### config.mk
export PLATFORM = asap7
export DESIGN_NAME = sequenciador_microcodigo
export DESIGN_NICKNAME = d
export VERILOG_FILES = /design/src/rtl/seq_pkg.sv /design/src/rtl/sequenciador_microcodigo_ucode_ram.sv /design/src/rtl/sequenciador_microcodigo.sv
export SDC_FILE = /design/constraint.sdc
export NUM_CORES = 1
export LEC_CHECK = 0
export BUFFER_PORTS_ARGS = -buffer_cell BUFx3_ASAP7_75t_R
export CORE_ASPECT_RATIO = 2
export CORE_MARGIN = 1.2
export CORE_UTILIZATION = 60
export CORNER = BC
export CTS_CLUSTER_SIZE = 16
export DETAILED_ROUTE_END_ITERATION = 8
export PLACE_DENSITY = 0.76
export SYNTH_ARGS = -nofsm -noshare
export SYNTH_HDL_FRONTEND = slang
export SYNTH_HIERARCHICAL = 1
export SYNTH_MINIMUM_KEEP_SIZE = 0
export SYNTH_SLANG_ARGS = --single-unit
### constraint.sdc
# times in ps, capacitances in fF
create_clock -name clk -period 440 [get_ports clk]
set_input_delay 22 -clock clk [delete_from_list [all_inputs] [get_ports clk]]
set_output_delay 22 -clock clk [all_outputs]
set_load 5 [all_outputs]
### src/rtl/seq_pkg.sv
// ============================================================================
// Package : seq_pkg
// Brief   : State encoding and microcode word field positions for the
//           microcode sequencer.
// Revision: 1.0 - initial release
// ============================================================================
`default_nettype none

package seq_pkg;

    typedef enum logic [1:0] {
        ST_IDLE = 2'd0,
        ST_RUN  = 2'd1,
        ST_DONE = 2'd2
    } state_t;

    function automatic int sel_msb(input int n_sel, input int sel_w);
        return n_sel * sel_w - 1;
    endfunction

    function automatic int load_lsb(input int n_sel, input int sel_w);
        return n_sel * sel_w;
    endfunction

    function automatic int loop_bit(input int n_sel, input int sel_w, input int n_load);
        return n_sel * sel_w + n_load;
    endfunction

    function automatic int end_bit(input int n_sel, input int sel_w, input int n_load);
        return n_sel * sel_w + n_load + 1;
    endfunction

    function automatic int word_w(input int n_sel, input int sel_w, input int n_load);
        return n_sel * sel_w + n_load + 2;
    endfunction

endpackage

`default_nettype wire

### src/rtl/sequenciador_microcodigo_ucode_ram.sv
// ============================================================================
// Module  : ucode_ram
// Brief   : DEPTH x W microcode store, synchronous write, asynchronous read.
// Revision: 1.0 - initial release
// ============================================================================
`default_nettype none

module ucode_ram #(
    parameter int DEPTH = 16,
    parameter int W     = 12,
    parameter int AW    = 4
) (
    input  logic          clk,
    input  logic          we_i,
    input  logic [AW-1:0] waddr_i,
    input  logic [W-1:0]  wdata_i,
    input  logic [AW-1:0] raddr_i,
    output logic [W-1:0]  rdata_o
);

    logic [W-1:0] mem_q [DEPTH];

    always_ff @(posedge clk) begin
        if (we_i) begin
            mem_q[waddr_i] <= wdata_i;
        end
    end

    assign rdata_o = mem_q[raddr_i];

endmodule

`default_nettype wire

### src/rtl/sequenciador_microcodigo.sv
// ============================================================================
// Module  : sequenciador_microcodigo
// Brief   : Programmable microcode sequencer driving datapath mux selects and
//           register loads, with loop count, abort and start/done handshake.
// Revision: 1.0 - initial release
// ============================================================================
`default_nettype none

module sequenciador_microcodigo
    import seq_pkg::*;
#(
    parameter int DEPTH     = 16,
    parameter int N_SEL     = 3,
    parameter int SEL_W     = 2,
    parameter int N_LOAD    = 4,
    parameter int ITER_W    = 4,
    parameter int LOOP_ADDR = 2,
    localparam int AW       = (DEPTH > 1) ? $clog2(DEPTH) : 1,
    localparam int W        = word_w(N_SEL, SEL_W, N_LOAD)
) (
    input  logic                   clk,
    input  logic                   rst,
    input  logic                   inicio_i,
    input  logic                   abortar_i,
    input  logic [ITER_W-1:0]      n_iter_i,
    input  logic                   prog_we_i,
    input  logic [AW-1:0]          prog_addr_i,
    input  logic [W-1:0]           prog_data_i,
    output logic [N_SEL*SEL_W-1:0] sel_o,
    output logic [N_LOAD-1:0]      load_o,
    output logic                   ocupado_o,
    output logic                   pronto_o,
    output logic                   prog_err_o
);

    localparam int END_BIT  = end_bit(N_SEL, SEL_W, N_LOAD);
    localparam int LOOP_BIT = loop_bit(N_SEL, SEL_W, N_LOAD);
    localparam int LOAD_LSB = load_lsb(N_SEL, SEL_W);
    localparam int SEL_MSB  = sel_msb(N_SEL, SEL_W);
    localparam logic [AW-1:0] LAST_PC = AW'(DEPTH - 1);
    localparam logic [AW-1:0] LOOP_PC = AW'(LOOP_ADDR);

    state_t              state_q, state_d;
    logic [AW-1:0]       pc_q, pc_d;
    logic [ITER_W-1:0]   iter_q, iter_d;
    logic [ITER_W-1:0]   niter_q, niter_d;
    logic                prog_err_q;
    logic [W-1:0]        ucode_word;
    logic                ram_we;
    logic [ITER_W:0]     iter_inc;

    // The table may only change while no program is executing.
    assign ram_we   = prog_we_i && (state_q == ST_IDLE);
    assign iter_inc = {1'b0, iter_q} + 1'b1;

    ucode_ram #(
        .DEPTH (DEPTH),
        .W     (W),
        .AW    (AW)
    ) u_ram (
        .clk     (clk),
        .we_i    (ram_we),
        .waddr_i (prog_addr_i),
        .wdata_i (prog_data_i),
        .raddr_i (pc_q),
        .rdata_o (ucode_word)
    );

    always_comb begin
        state_d   = state_q;
        pc_d      = pc_q;
        iter_d    = iter_q;
        niter_d   = niter_q;
        sel_o     = '0;
        load_o    = '0;
        ocupado_o = 1'b0;
        pronto_o  = 1'b0;
        case (state_q)
            ST_IDLE: begin
                pc_d   = '0;
                iter_d = '0;
                if (inicio_i) begin
                    state_d = ST_RUN;
                    niter_d = (n_iter_i == '0) ? ITER_W'(1) : n_iter_i;
                end
            end
            ST_RUN: begin
                ocupado_o = 1'b1;
                sel_o     = ucode_word[SEL_MSB:0];
                load_o    = ucode_word[LOAD_LSB +: N_LOAD];
                if (abortar_i) begin
                    state_d = ST_IDLE;
                end else if (ucode_word[END_BIT] || (pc_q == LAST_PC)) begin
                    state_d = ST_DONE;
                end else if (ucode_word[LOOP_BIT] && (iter_inc < {1'b0, niter_q})) begin
                    pc_d   = LOOP_PC;
                    iter_d = iter_inc[ITER_W-1:0];
                end else begin
                    pc_d = pc_q + 1'b1;
                end
            end
            ST_DONE: begin
                pronto_o = 1'b1;
                if (abortar_i || !inicio_i) begin
                    state_d = ST_IDLE;
                end
            end
            default: state_d = ST_IDLE;
        endcase
    end

    always_ff @(posedge clk) begin
        if (rst) begin
            state_q    <= ST_IDLE;
            pc_q       <= '0;
            iter_q     <= '0;
            niter_q    <= '0;
            prog_err_q <= 1'b0;
        end else begin
            state_q    <= state_d;
            pc_q       <= pc_d;
            iter_q     <= iter_d;
            niter_q    <= niter_d;
            prog_err_q <= prog_we_i && (state_q != ST_IDLE);
        end
    end

    assign prog_err_o = prog_err_q;

endmodule

`default_nettype wire

# Yosys cells after proc, flatten, opt, wreduce, memory -nomap -nowiden
# Memories as Yosys holds them, arrays and structs flattened. A register that Yosys moved wholly into a read port is not among the register bits.
# Index checks and enable logic that the tools add are counted.
# classes
eq_ne	9
magnitude_cmp	1
n_addsub	2
reduce_logical	14
n_mux	22
# op_table
op	count
4-bit two-way mux	10
4-bit case mux with 2 select lines	2
2-bit inequality test, second input constant	5
2-bit two-way mux	4
6-bit two-way mux	1
2-bit case mux with 3 select lines	1
3-bit AND reduction	2
4-bit by 1-bit adder with 5-bit output, second input constant	1
5-bit by 4-bit less-than comparator with 1-bit output	1
4-bit by 1-bit adder with 4-bit output, second input constant	1
4-bit == test, second input constant	1
4-bit logical NOT	1
1-bit two-way mux	4
4-bit AND reduction	1
2-bit nonzero test	2
1-bit logical AND	3
3-bit inequality test, second input constant	1
2-bit by 1-bit == test with 1-bit output, second input constant	1
2-bit == test, second input constant	1
2-bit logical NOT	1
1-bit logical OR	2
2-bit AND reduction	1
1-bit logical NOT	1
# word_totals
ram_bits	192
elab_cells	54
in_bits	25
n_memories	1
out_inout_bits	13
register_bits	15
# mem_list
memory	words	width	read_ports	rd_clocked_by_memory_dff	wr	line	source
u_ram.mem_q	16	12	1	1	1	sequenciador_microcodigo_ucode_ram.sv:21	logic [W-1:0] mem_q [DEPTH];

# Depth between registers and ports, before layout
# Gate-level depths: netlist of the first run.
# depth
depth_word	9
ltp_mapped	14
mapped_depth_nobuf	11

# Modules after synthesis
# The synthesis of the first run kept the hierarchy.
# modules_own_cells
module	cells_each	area_per_inst_um2	instances	seq_area_each_um2
ucode_ram	1028	133.422	1	55.987
sequenciador_microcodigo	134	15.222	1	4.374

# Worst setup path after synthesis of the first run
# OpenSTA, ideal clock, no wires.
# synth_timing
path_type	register to register
start	reg pc_q[0]
end	reg iter_q[2]
path_stages_with_launch	14
slack_ps	137.6
arrival_time_ps	287.3
path_buffers	3
setup_time_ps	15.1
required_ps	424.9
synth_period_minus_slack_ps	302.4
path_cell_list	DFFHQNx1 -> BUFx3 -> INVx1 -> INVx2 -> BUFx3 -> BUFx2 -> OA211x2 -> OA33x2 -> AND2x2 -> NOR2x1 -> AND3x2 -> AND2x2 -> AND5x1 -> OA31x2
# synth_via
elab_chain_cells	4
# synth_lines
element	line	source
start: declaration	sequenciador_microcodigo.sv:44	logic [AW-1:0] pc_q, pc_d;
start signal: assignment	sequenciador_microcodigo.sv:121	pc_q <= pc_d;
4-bit == test	sequenciador_microcodigo.sv:93	end else if (ucode_word[END_BIT] || (pc_q == LAST_PC)) begin
1-bit logical OR	sequenciador_microcodigo.sv:93	
2-bit inequality test (no line)	-	
4-bit AND reduction (no line)	-	
end signal: assignment	sequenciador_microcodigo.sv:122	iter_q <= iter_d;
end: declaration	sequenciador_microcodigo.sv:45	logic [ITER_W-1:0] iter_q, iter_d;
# Every way passes these cells.
# A chain may end at the register's enable or synchronous reset.

==> results of run 1 <==
-- stage by stage --
step | hold slack [ps] | worst slack, ps | util | cell area (sq um) | power, mW
after CTS | 0.0960 | 55.3 | 0.638 | 154 | 2.22
after global routing | 0.265 | 39.6 | 0.638 | 154 | 2.28
final | 1.27 | 42.2 | 0.638 | 154 | 2.22
after global placement | 34.3 | 95.6 | 0.603 | 146 | 1.65
after detailed placement | 34.7 | 95.3 | 0.603 | 146 | 1.65
after floorplan | 17.3 | 138 | - | 149 | 1.61
-- area by class of cell --
type	instances	area, sq um	area share
multi-input combinational	727	71.9	0.466
sequential	207	60.4	0.391
timing repair buffer	87	7.00	0.0453
inverter	121	5.39	0.0349
clock buffer	18	5.09	0.0329
tap	162	4.72	0.0306
-- synth_stat cells (2+ instances only) --
| master | number | share of area |
|---|---|---|
| OA21x2 | 148 | 0.10 |
| OR4x1 | 8 | 0.0055 |
| AND3x1 | 24 | 0.014 |
| BUFx3 | 29 | 0.017 |
| BUFx12f | 4 | 0.0071 |
| OR2x2 | 4 | 0.0024 |
| OAI21x1 | 2 | 0.0016 |
| OA31x2 | 2 | 0.0029 |
| AND4x1 | 3 | 0.0021 |
| BUFx2 | 44 | 0.022 |
| OR5x1 | 6 | 0.0047 |
| INVx2 | 5 | 0.0020 |
| AO21x1 | 25 | 0.015 |
| OA211x2 | 102 | 0.080 |
| OR3x1 | 4 | 0.0024 |
| INVx1 | 116 | 0.034 |
| AND2x2 | 21 | 0.012 |
| AND3x2 | 2 | 0.0014 |
| NAND2x1 | 250 | 0.15 |
| AND5x1 | 3 | 0.0024 |
| BUFx6f | 24 | 0.024 |
| OA33x2 | 24 | 0.024 |
| AO221x1 | 3 | 0.0029 |
| DFFHQNx1 | 207 | 0.41 |
| AO21x2 | 33 | 0.023 |
| BUFx4f | 6 | 0.0047 |
| NOR2x1 | 56 | 0.033 |
-- registers in the layout (all words and copies together) (netlist names) --
signal       flops
iter_q           4
pc_q             4
u_ram/mem_q    192
prog_err_o       1
niter_q          4
state_q          2
-- path summary, 6_finish.rpt --
check / start / endpoint / slack, ps / depth (start not counted)
hold reg to reg: u_ram/mem_q[9][2]$_DFFE_PP_ / u_ram/mem_q[9][2]$_DFFE_PP_ / 45 / 2
setup reg to reg: pc_q[0]$_SDFFE_PP0P_ / iter_q[2]$_SDFFE_PP0P_ / 97 / 10
hold / removal: prog_data_i[9] / u_ram/mem_q[5][9]$_DFFE_PP_ / 1 / 3
setup / recovery: pc_q[1]$_SDFFE_PP0P_ / load_o[2] / 42 / 7
-- metal layers --
layer | track usage | vias to the layer above
M7 | 0 | -
M4 | 0.0160 | 36
M3 | 0.221 | 397
M6 | 0 | 0
M5 | 0.0175 | 0
M1 | - | 3867
M2 | 0.222 | 5276
-- worst max-delay path, stage by stage, from the launching register on --
cell and delay (ps):
DFFHQNx1 50, INVx3 38, BUFx3 56, OA211x2 48, OA33x2 29, AND2x2 17
AND3x1 13, BUFx3 17
-- timing repair --
action	CTS	global route
endpoints found under the hold margin	200	0
hold buffers	46	0
endpoints found under the setup margin	0	0
-- cells by family (layout without fill, tap and decap cells) --
logic type,count (synthesis),after routing,share of synthesized area
AOI/OAI and AO/OA,344,344,0.255
adders and majority gates,1,1,0.000883
buffers and inverters,228,226,0.110
DFF,207,207,0.406
and+or+nand+nor,382,382,0.228
-- power by group through the flow --
stage                     clock network, mW  logic (mW)  registers, mW
after floorplan                           0       0.475           1.13
after global placement                    0       0.505           1.14
after detailed placement                  0       0.509           1.14
after CTS                             0.578       0.522           1.13
after global routing                  0.596       0.546           1.13
final                                 0.572       0.522           1.12
==> results.md, run 1 <==
| Group | Result | Value |
|:---|:---|:---|
| status | Outcome | finished clean |
| timing | Setup clock skew after layout | 4.78 ps |
| timing | Setup repair after global routing missed its margin | no |
| clock network | Clock tree from TritonCTS | done |
| routing | Via total after detailed routing | 9576 |
| die | Initial Util | 0.614 |
| worst setup path | Critical Path Start Type | register |
| layout | Diode count | 0 |
| routing | WL final | 2770 microns |
| power and ir drop | Leakage power summed over all cells | 98.1 nW |
| clock network | Clock transition at the register clock pins on the worst setup and hold paths after CTS | 11 ps |
| timing | Shortest period the worst path allows | 398 ps |
| placed design | Number of port buffers | 37 |
| timing | Final setup violation count | 0 |
| layout | Share of layout cells above drive strength 1 | 0.388 |
| clock network | H-tree levels | 1 |
| power and ir drop | Combinational share of power | 0.235 |
| min path | HP Class | input pin to register |
| routing | Violation count after the first detailed-routing iteration | 345 |
| global routing | Pin count of the biggest net entering global routing | 57 |
| worst setup path | Largest fanout of any net on the critical path | 56 |
| routing | DRC violations left | 0 |
| timing | Slew at the pin with the worst max-slew slack | 177 ps |
| synth | Average footprint of a synthesized cell | 0.128 sq um |
| timing | Share of the clock period used by the worst path after layout | 0.904 |
| timing | Number of max-slew violations in the final report | 0 |
| synth | #FFs+latches synth | 207 |
| placed design | GP Congestion | 0.541 |
| routing | Wire length on M3 | 1480 microns |
| routing | Routed wire per std cell | 2.09 microns |
| clock network | Clock latency reported for the late side of the worst-skew pair | 62 ps |
| synth | Cells after synthesis | 1162 |
| power and ir drop | Power density over cell area | 14400 nW/um^2 |
| timing | Hold violation total from the final report | 0 |
| die | Die Span Y | 24.7 microns |
| die | Number of I/O pins | 38 |
| clock network | # resized after CTS | 0 |
| timing | Relative slew slack | 0.447 |
| global routing | Total overflow reported by the global router | 0 |
| power and ir drop | Switching portion of total power | 0.258 |
| layout | Non-filler instance count after layout | 1322 |
| clock network | Sink Count | 207 |
| layout | Leading cell types in the layout, fill and taps excluded | 250 x NAND2x1, 207 x DFFHQNx1, 148 x OA21x2 |
| power and ir drop | Cell internal power dissipation | 1.64 mW |
| routing | M4 WL post-DR | 210 microns |
| clock network | Library cell used as clock root buffer | BUFx8 |
| worst setup path | Worst path arrival time | 376 ps |
| routing | Routed length on M2 | 1030 microns |
| power and ir drop | Sw power | 0.573 mW |
| die | Placement Rows | 81 |
| die | Area of the core region | 242 sq um |
| die | Die Area | 334 sq um |
| global routing | Global-route usage over all layers | 0.0992 |
| synth | Netlist area before placement | 149 sq um |
| routing | Vias per inst | 7.24 |
| routing | Antenna Violating Nets Remaining | 0 |
| synth | Leading register cell type out of synthesis | DFFHQNx1 |
| timing | Setup tns final | 0 ps |
| clock network | Largest buffer count on any clock path | 3 |
| power and ir drop | Relative contribution of sequential cells to total power | 0.507 |
| power and ir drop | Largest vdd supply drop | 0.00918 V |
| synth | Number of nets in the synthesized netlist | 1187 |
| clock network | TritonCTS buffer count | 16 |
| layout | Net count, final | 1185 |
| synth | Asr flop ratio synth | 0 |
| die | Die X | 13.5 microns |
| global routing | Global-route wire length before repair | 4350 microns |
| routing | DR pass1 iterations | 4 |
| layout | Filler cells | 1321 |
| layout | Most common cell after layout, fill and taps aside | NAND2x1 |
| clock network | Post-CTS setup buffers | 0 |
| worst setup path | Critical path endpoint category | output pin |
| layout | Relative area change from synthesis to final layout | 3.93% |
| placed design | Half-perimeter wire length of the detailed placement result | 1750 microns |
| power and ir drop | Portion of total power attributed to the clock network | 0.258 |
| timing | FMAX | 2510 MHz |
| global routing | Number of global-route vias before repair | 8684 |
| synth | Warnings, synthesis | 33 |
| worst setup path | Critical Path RT | 418 ps |
| routing | Uppermost metal layer occupied by signal nets | M5 |
| run | Max-cap viol count | 0 |
| worst setup path | Worst setup path class | register to output pin |
| synth | Share of the yosys chip area belonging to registers | 0.406 |
| placed design | Placed cell count | 1258 |
| synth | Synth cell types | 34 |
(Power assumes the default switching activity.)
==> run 2, diff against run 1 <==
--- a/config.mk
+++ b/config.mk
@@ -8,11 +8,12 @@
 export BUFFER_PORTS_ARGS = -buffer_cell BUFx3_ASAP7_75t_R
 export CORE_ASPECT_RATIO = 2
 export CORE_MARGIN = 1.2
-export CORE_UTILIZATION = 60
+export CORE_UTILIZATION = 30
 export CORNER = BC
+export CTS_BUF_LIST = BUFx8_ASAP7_75t_R BUFx16f_ASAP7_75t_R
 export CTS_CLUSTER_SIZE = 16
 export DETAILED_ROUTE_END_ITERATION = 8
-export PLACE_DENSITY = 0.76
+export PLACE_DENSITY = 0.43
 export SYNTH_ARGS = -nofsm -noshare
 export SYNTH_HDL_FRONTEND = slang
 export SYNTH_HIERARCHICAL = 1
==> run 2 against run 1 <==
Against the previous run: clock skew shrank 0.61 ps; worst hold slack gained 3.5 ps; via count grew 3.9%; clock power grew 1%; critical path depth is the same; sequential power is essentially flat; cell area grew 1.7%; sequential cell count is the same; maximum frequency shrank 2.6%; clock-buffer cell count shrank 1; die area grew 84%; critical endpoint is now load_o[0]; largest power group unchanged.
==> results.md, run 2 (synthesized netlist as in run 1, its figures left out) <==
| Group | Result | Value |
|:---|:---|:---|
| die | Area of the core region | 490 sq um |
| routing | Uppermost metal layer occupied by signal nets | M5 |
| power and ir drop | Leakage power summed over all cells | 98.6 nW |
| placed design | Half-perimeter wire length of the detailed placement result | 2010 microns |
| routing | Routed wire per std cell | 2.44 microns |
| worst setup path | Slowest stage cell, crit path | DFFHQNx1 |
| layout | Total non-filler cell area in the finished layout | 157 sq um |
| layout | Filler cells | 2281 |
| die | Initial Util | 0.303 |
| routing | M4 WL post-DR | 186 microns |
| worst setup path | Worst path arrival time | 386 ps |
| routing | DRC violations left | 0 |
| clock network | # resized after CTS | 0 |
| worst setup path | Critical path endpoint category | output pin |
| worst setup path | Worst setup path class | register to output pin |
| timing | Setup tns final | 0 ps |
| layout | Area of all sequential standard cells | 60.4 sq um |
| routing | Wire length on M3 | 1670 microns |
| routing | Violation count after the first detailed-routing iteration | 185 |
| routing | Antenna Violating Nets Remaining | 0 |
| die | Number of I/O pins | 38 |
| timing | Setup clock skew after layout | 4.17 ps |
| run | Max-cap viol count | 0 |
| worst setup path | Worst r2r path cells | 9 |
| timing | Setup repair after global routing missed its margin | no |
| worst setup path | Crit Reg-Reg Startpoint | pc_q[1]$_SDFFE_PP0P_ |
| timing | Slew at the pin with the worst max-slew slack | 185 ps |
| die | Die X | 18.1 microns |
| placed design | Post-Place Cell Area | 148 sq um |
| clock network | Library cell used as clock root buffer | BUFx8 |
| routing | WL final | 3420 microns |
| routing | DR pass1 iterations | 4 |
| timing | Number of max-slew violations in the final report | 0 |
| die | Die Span Y | 33.9 microns |
| power and ir drop | Largest vdd supply drop | 0.00626 V |
| timing | Final setup violation count | 0 |
| layout | Most common cell after layout, fill and taps aside | NAND2x1 |
| layout | Leading cell types in the layout, fill and taps excluded | 250 x NAND2x1, 207 x DFFHQNx1, 148 x OA21x2 |
| layout | Largest Register | u_ram/mem_q |
| timing | FMAX | 2450 MHz |
| timing | Shortest period the worst path allows | 408 ps |
| status | Outcome | finished clean |
| timing | Share of the clock period used by the worst path after layout | 0.928 |
| power and ir drop | Tot Pwr | 2.23 mW |
| global routing | Global-route usage over all layers | 0.0655 |
| routing | Vias per inst | 7.11 |
| layout | Diode count | 0 |
| clock network | Post-CTS setup buffers | 0 |
| layout | Share of layout cells above drive strength 1 | 0.391 |
| placed design | Number of port buffers | 37 |
| layout | Relative area change from synthesis to final layout | 5.72% |
| clock network | Cts-stage hold buffer count | 54 |
| clock network | Largest buffer count on any clock path | 3 |
| min path | Hold path depth | 4 |
| timing | Hold violation total from the final report | 0 |
| worst setup path | R2r endpoint | iter_q[2]$_SDFFE_PP0P_ |
| layout | Multi-input logic area | 71.9 sq um |
| die | Die Area | 615 sq um |
| worst setup path | Maximum single-stage delay on the critical path | 50 ps |
| timing | Relative slew slack | 0.423 |
| global routing | Pin count of the biggest net entering global routing | 78 |
| worst setup path | Cells along the critical path | INVx3, BUFx6f, OA211x2, OA33x2, AND2x2, AND3x1, BUFx3 |
| routing | Routed length on M2 | 1510 microns |
| die | Placement Rows | 116 |
| placed design | GP Congestion | 0.522 |
| clock network | Clock tree from TritonCTS | done |
| worst setup path | R2R Setup Slk | 108 ps |
| timing | Min setup slack post-route | 31.6 ps |
| min path | HP Class | input pin to register |
| global routing | Total overflow reported by the global router | 0 |
| worst setup path | Critical Path RT | 418 ps |
| placed design | Placement-stage worst setup slack | 104 ps |
| worst setup path | Largest fanout of any net on the critical path | 67 |
| layout | Largest register FFs | 192 |
| clock network | Clock transition at the register clock pins on the worst setup and hold paths after CTS | 11 ps |
| worst setup path | Critical Path Start Type | register |
| global routing | Number of global-route vias before repair | 8751 |
| layout | Net count, final | 1193 |
| routing | Via total after detailed routing | 9948 |
| power and ir drop | Power density over cell area | 14200 nW/um^2 |
| min path | Startpoint of the worst hold path | prog_data_i[0] |
| clock network | TritonCTS buffer count | 16 |
| clock network | Sink Count | 207 |
| min path | Worst hold path endpoint | u_ram/mem_q[3][0]$_DFFE_PP_ |
| clock network | H-tree levels | 1 |
| clock network | Clock latency reported for the late side of the worst-skew pair | 63 ps |
| global routing | Global-route wire length before repair | 5030 microns |
[run 2: changes by cell type in the layout (fill, tap and decap cells not counted)]
cell    before  now
BUFx3       40   39
BUFx2       47   54
INVx1      115  116
BUFx6f       1    2
[run 2: cell type report]
type | count | area share
multi-input combinational | 727 | 0.458
sequential | 207 | 0.384
timing repair buffer | 95 | 0.0486
tap | 232 | 0.0431
inverter | 121 | 0.0343
clock buffer | 17 | 0.0319
clock inverter | 1 | 0.000278
[run 2: worst max-delay path, delay by kind of cell, from the launching register on]
family,cells,cell delay (ps)
buffers and inverters,3,101
AO/OA/AOI/OAI,2,75
flip-flops,1,50
AND/OR/NAND/NOR,2,35
[run 2: how the worst max path moves through the flow]
stage               slack (ps)  cells past startpoint                      to                 start
global placement           105                     10  iter_q[2]$_SDFFE_PP0P_  pc_q[0]$_SDFFE_PP0P_
global route                16                      7               load_o[2]  pc_q[1]$_SDFFE_PP0P_
floorplan                  138                     13  iter_q[2]$_SDFFE_PP0P_  pc_q[0]$_SDFFE_PP0P_
CTS                         53                      8               load_o[3]  pc_q[1]$_SDFFE_PP0P_
finish                      32                      7               load_o[0]  pc_q[1]$_SDFFE_PP0P_
detailed placement         104                     10  iter_q[2]$_SDFFE_PP0P_  pc_q[0]$_SDFFE_PP0P_
[run 2: power by group]
part	total [mW]	switching [mW]	internal [mW]
clock	0.579	0.259	0.320
sequential	1.12	0.132	0.991
combinational	0.525	0.193	0.332
[run 2: stage by stage]
| step | hold slack [ps] | utilization | cells |
|---|---|---|---|
| floorplan | 17.3 | - | 1162 |
| global placement | 37.1 | 0.302 | 1328 |
| detailed placement | 36.2 | 0.302 | 1328 |
| CTS | 1.35 | 0.320 | 1400 |
| global route | 1.92 | 0.320 | 1400 |
| finish | 4.74 | 0.320 | 1400 |
[run 2: layer usage]
metal  vias up  global-route usage
M7           -                   0
M6           0                   0
M5           0              0.0119
M4          49              0.0123
M3         351               0.135
M2        5665               0.159
M1        3883                   -
==> run 3, diff against run 2 <==
--- a/config.mk
+++ b/config.mk
@@ -7,7 +7,7 @@
 export LEC_CHECK = 0
 export BUFFER_PORTS_ARGS = -buffer_cell BUFx3_ASAP7_75t_R
 export CORE_ASPECT_RATIO = 2
-export CORE_MARGIN = 1.2
+export CORE_MARGIN = 2
 export CORE_UTILIZATION = 30
 export CORNER = BC
 export CTS_BUF_LIST = BUFx8_ASAP7_75t_R BUFx16f_ASAP7_75t_R
==> constraint.sdc (replaced) <==
# times in ps, capacitances in fF
create_clock -name clk -period 510 [get_ports clk]
set_input_delay 25.5 -clock clk [delete_from_list [all_inputs] [get_ports clk]]
set_output_delay 25.5 -clock clk [all_outputs]
set_load 1 [all_outputs]
==> run 3 against run 2 <==
Against the previous run: clock-buffer cell count unchanged; sequential cell count unchanged; critical path type unchanged; non-clock buffer count decreased by 7; clock power decreased by 13%; power decreased by 14%; critical endpoint unchanged; worst hold slack got worse by 1.7 ps; via count decreased by 2.7%; cell area decreased by 0.43%; first-iteration DRC count increased by 30%; highest routed layer unchanged.
==> results.md, run 3 (synthesized netlist as in run 1, its figures left out) <==
| Group | Result | Value |
|:---|:---|:---|
| layout | Most common cell after layout, fill and taps aside | NAND2x1 |
| layout | Share of layout cells above drive strength 1 | 0.388 |
| die | Die X | 19.7 microns |
| die | Number of I/O pins | 38 |
| clock network | Largest buffer count on any clock path | 3 |
| timing | FMAX | 2410 MHz |
| global routing | Number of global-route vias before repair | 8751 |
| timing | Share of the clock period used by the worst path after layout | 0.814 |
| worst setup path | Most Frequent Cell on Critical Path | BUFx3 |
| run | Max-cap viol count | 0 |
| timing | Setup tns final | 0 ps |
| worst setup path | Crit Reg-Reg Startpoint | pc_q[0]$_SDFFE_PP0P_ |
| clock network | Clock tree from TritonCTS | done |
| timing | Number of max-slew violations in the final report | 0 |
| clock network | Sink Count | 207 |
| timing | Setup repair after global routing missed its margin | no |
| clock network | Cts-stage hold buffer count | 46 |
| clock network | Library cell used as clock root buffer | BUFx8 |
| power and ir drop | Power density over cell area | 12300 nW/um^2 |
| layout | Largest register FFs | 192 |
| placed design | Number of port buffers | 37 |
| timing | Setup clock skew after layout | 5.57 ps |
| clock network | Clock latency reported for the late side of the worst-skew pair | 64 ps |
| timing | Final setup violation count | 0 |
| worst setup path | Critical Path RT | 485 ps |
| clock network | # resized after CTS | 0 |
| worst setup path | Critical Path Start Type | register |
| worst setup path | R2r endpoint | iter_q[2]$_SDFFE_PP0P_ |
| routing | DRC violations left | 0 |
| timing | Shortest period the worst path allows | 415 ps |
| timing | Slew at the pin with the worst max-slew slack | 196 ps |
| worst setup path | Worst path arrival time | 389 ps |
| die | Initial Util | 0.306 |
| worst setup path | Maximum single-stage delay on the critical path | 62 ps |
| layout | Relative area change from synthesis to final layout | 5.27% |
| placed design | Placement-stage worst setup slack | 171 ps |
| placed design | GP Congestion | 0.549 |
| status | Outcome | finished clean |
| die | Die Span Y | 35.5 microns |
| layout | Filler cells | 2301 |
| routing | Via total after detailed routing | 9683 |
| global routing | Global-route wire length before repair | 5240 microns |
| worst setup path | Cells along the critical path | INVx3, BUFx3, NAND2x1, OA211x2, OA33x2, AND2x2, AND3x1, BUFx3 |
| layout | Non-filler instance count after layout | 1391 |
| global routing | Pin count of the biggest net entering global routing | 71 |
| worst setup path | Worst setup path class | register to output pin |
| die | Placement Rows | 115 |
| worst setup path | Largest fanout of any net on the critical path | 70 |
| min path | Startpoint of the worst hold path | prog_data_i[5] |
| routing | WL final | 3590 microns |
| min path | Worst hold path endpoint | u_ram/mem_q[4][5]$_DFFE_PP_ |
| timing | Relative slew slack | 0.387 |
| timing | Min setup slack post-route | 95.1 ps |
| clock network | Clock transition at the register clock pins on the worst setup and hold paths after CTS | 12 ps |
| timing | Hold slack | 3.01 ps |
| placed design | Half-perimeter wire length of the detailed placement result | 2260 microns |
| layout | Diode count | 0 |
| routing | DR pass1 iterations | 4 |
| min path | HP Class | input pin to register |
| worst setup path | R2R Setup Slk | 178 ps |
| global routing | Total overflow reported by the global router | 0 |
| power and ir drop | Largest vdd supply drop | 0.00356 V |
| routing | Antenna Violating Nets Remaining | 0 |
| die | Die Area | 700 sq um |
| clock network | H-tree levels | 1 |
| worst setup path | Worst r2r path cells | 10 |
| routing | Routed wire per std cell | 2.58 microns |
| routing | Violation count after the first detailed-routing iteration | 240 |
| worst setup path | Slowest stage cell, crit path | BUFx3 |
| layout | Largest Register | u_ram/mem_q |
| die | Area of the core region | 486 sq um |
| clock network | Post-CTS setup buffers | 0 |
| power and ir drop | Leakage power summed over all cells | 98.1 nW |
| min path | Hold path depth | 3 |
| timing | Hold violation total from the final report | 0 |
| clock network | TritonCTS buffer count | 16 |
| routing | Vias per inst | 6.96 |
| layout | Leading cell types in the layout, fill and taps excluded | 250 x NAND2x1, 207 x DFFHQNx1, 148 x OA21x2 |
| worst setup path | Critical path endpoint category | output pin |
| layout | Net count, final | 1186 |
| global routing | Global-route usage over all layers | 0.0601 |
| placed design | Placed cell count | 1327 |
-- run 3: area by class of cell --
| type | count | area [sq um] | area share |
|---|---|---|---|
| multi-input cells | 727 | 71.9 | 0.460 |
| flip-flops and latches | 207 | 60.4 | 0.386 |
| repair buffers | 88 | 7.03 | 0.0449 |
| well taps | 230 | 6.71 | 0.0429 |
| inverters | 121 | 5.39 | 0.0345 |
| clock buffers | 17 | 5.02 | 0.0321 |
| clock inverters | 1 | 0.0437 | 0.000280 |
-- run 3: worst max-delay path by stage --
stage | startpoint | end | slack, ps | depth (start not counted)
after floorplan | pc_q[0]$_SDFFE_PP0P_ | iter_q[2]$_SDFFE_PP0P_ | 208 | 13
after global placement | pc_q[1]$_SDFFE_PP0P_ | sel_o[2] | 173 | 8
after detailed placement | pc_q[1]$_SDFFE_PP0P_ | sel_o[2] | 171 | 8
after CTS | pc_q[1]$_SDFFE_PP0P_ | sel_o[2] | 100 | 8
after global routing | pc_q[1]$_SDFFE_PP0P_ | sel_o[1] | 80 | 8
final | pc_q[1]$_SDFFE_PP0P_ | load_o[0] | 95 | 8
-- run 3: through the flow --
stage	utilization	cell area (sq um)	power (mW)
global placement	0.304	148	1.43
floorplan	-	149	1.38
finish	0.322	156	1.92
CTS	0.322	156	1.94
global route	0.322	156	1.98
detailed placement	0.304	148	1.43
-- run 3: metal layers --
layer | global-route usage | vias up | wire (microns)
M1 | - | 3869 | -
M6 | 0 | 0 | 0
M3 | 0.136 | 290 | 1910
M5 | 0.0114 | 0 | 57
M7 | 0 | - | 0
M2 | 0.130 | 5496 | 1460
M4 | 0.0105 | 28 | 157
-- run 3: report_power, final --
part / internal, mW / switching, mW / total [mW]
sequential: 0.855 / 0.115 / 0.970
clock: 0.276 / 0.227 / 0.503
combinational: 0.285 / 0.164 / 0.450
-- run 3: worst max-delay path: cells and delay by family (launching register included) --
kind | cells | cell delay [ps]
and+or+nand+nor | 3 | 40
DFF | 1 | 49
buffers and inverters | 3 | 132
AOI/OAI and AO/OA | 2 | 57
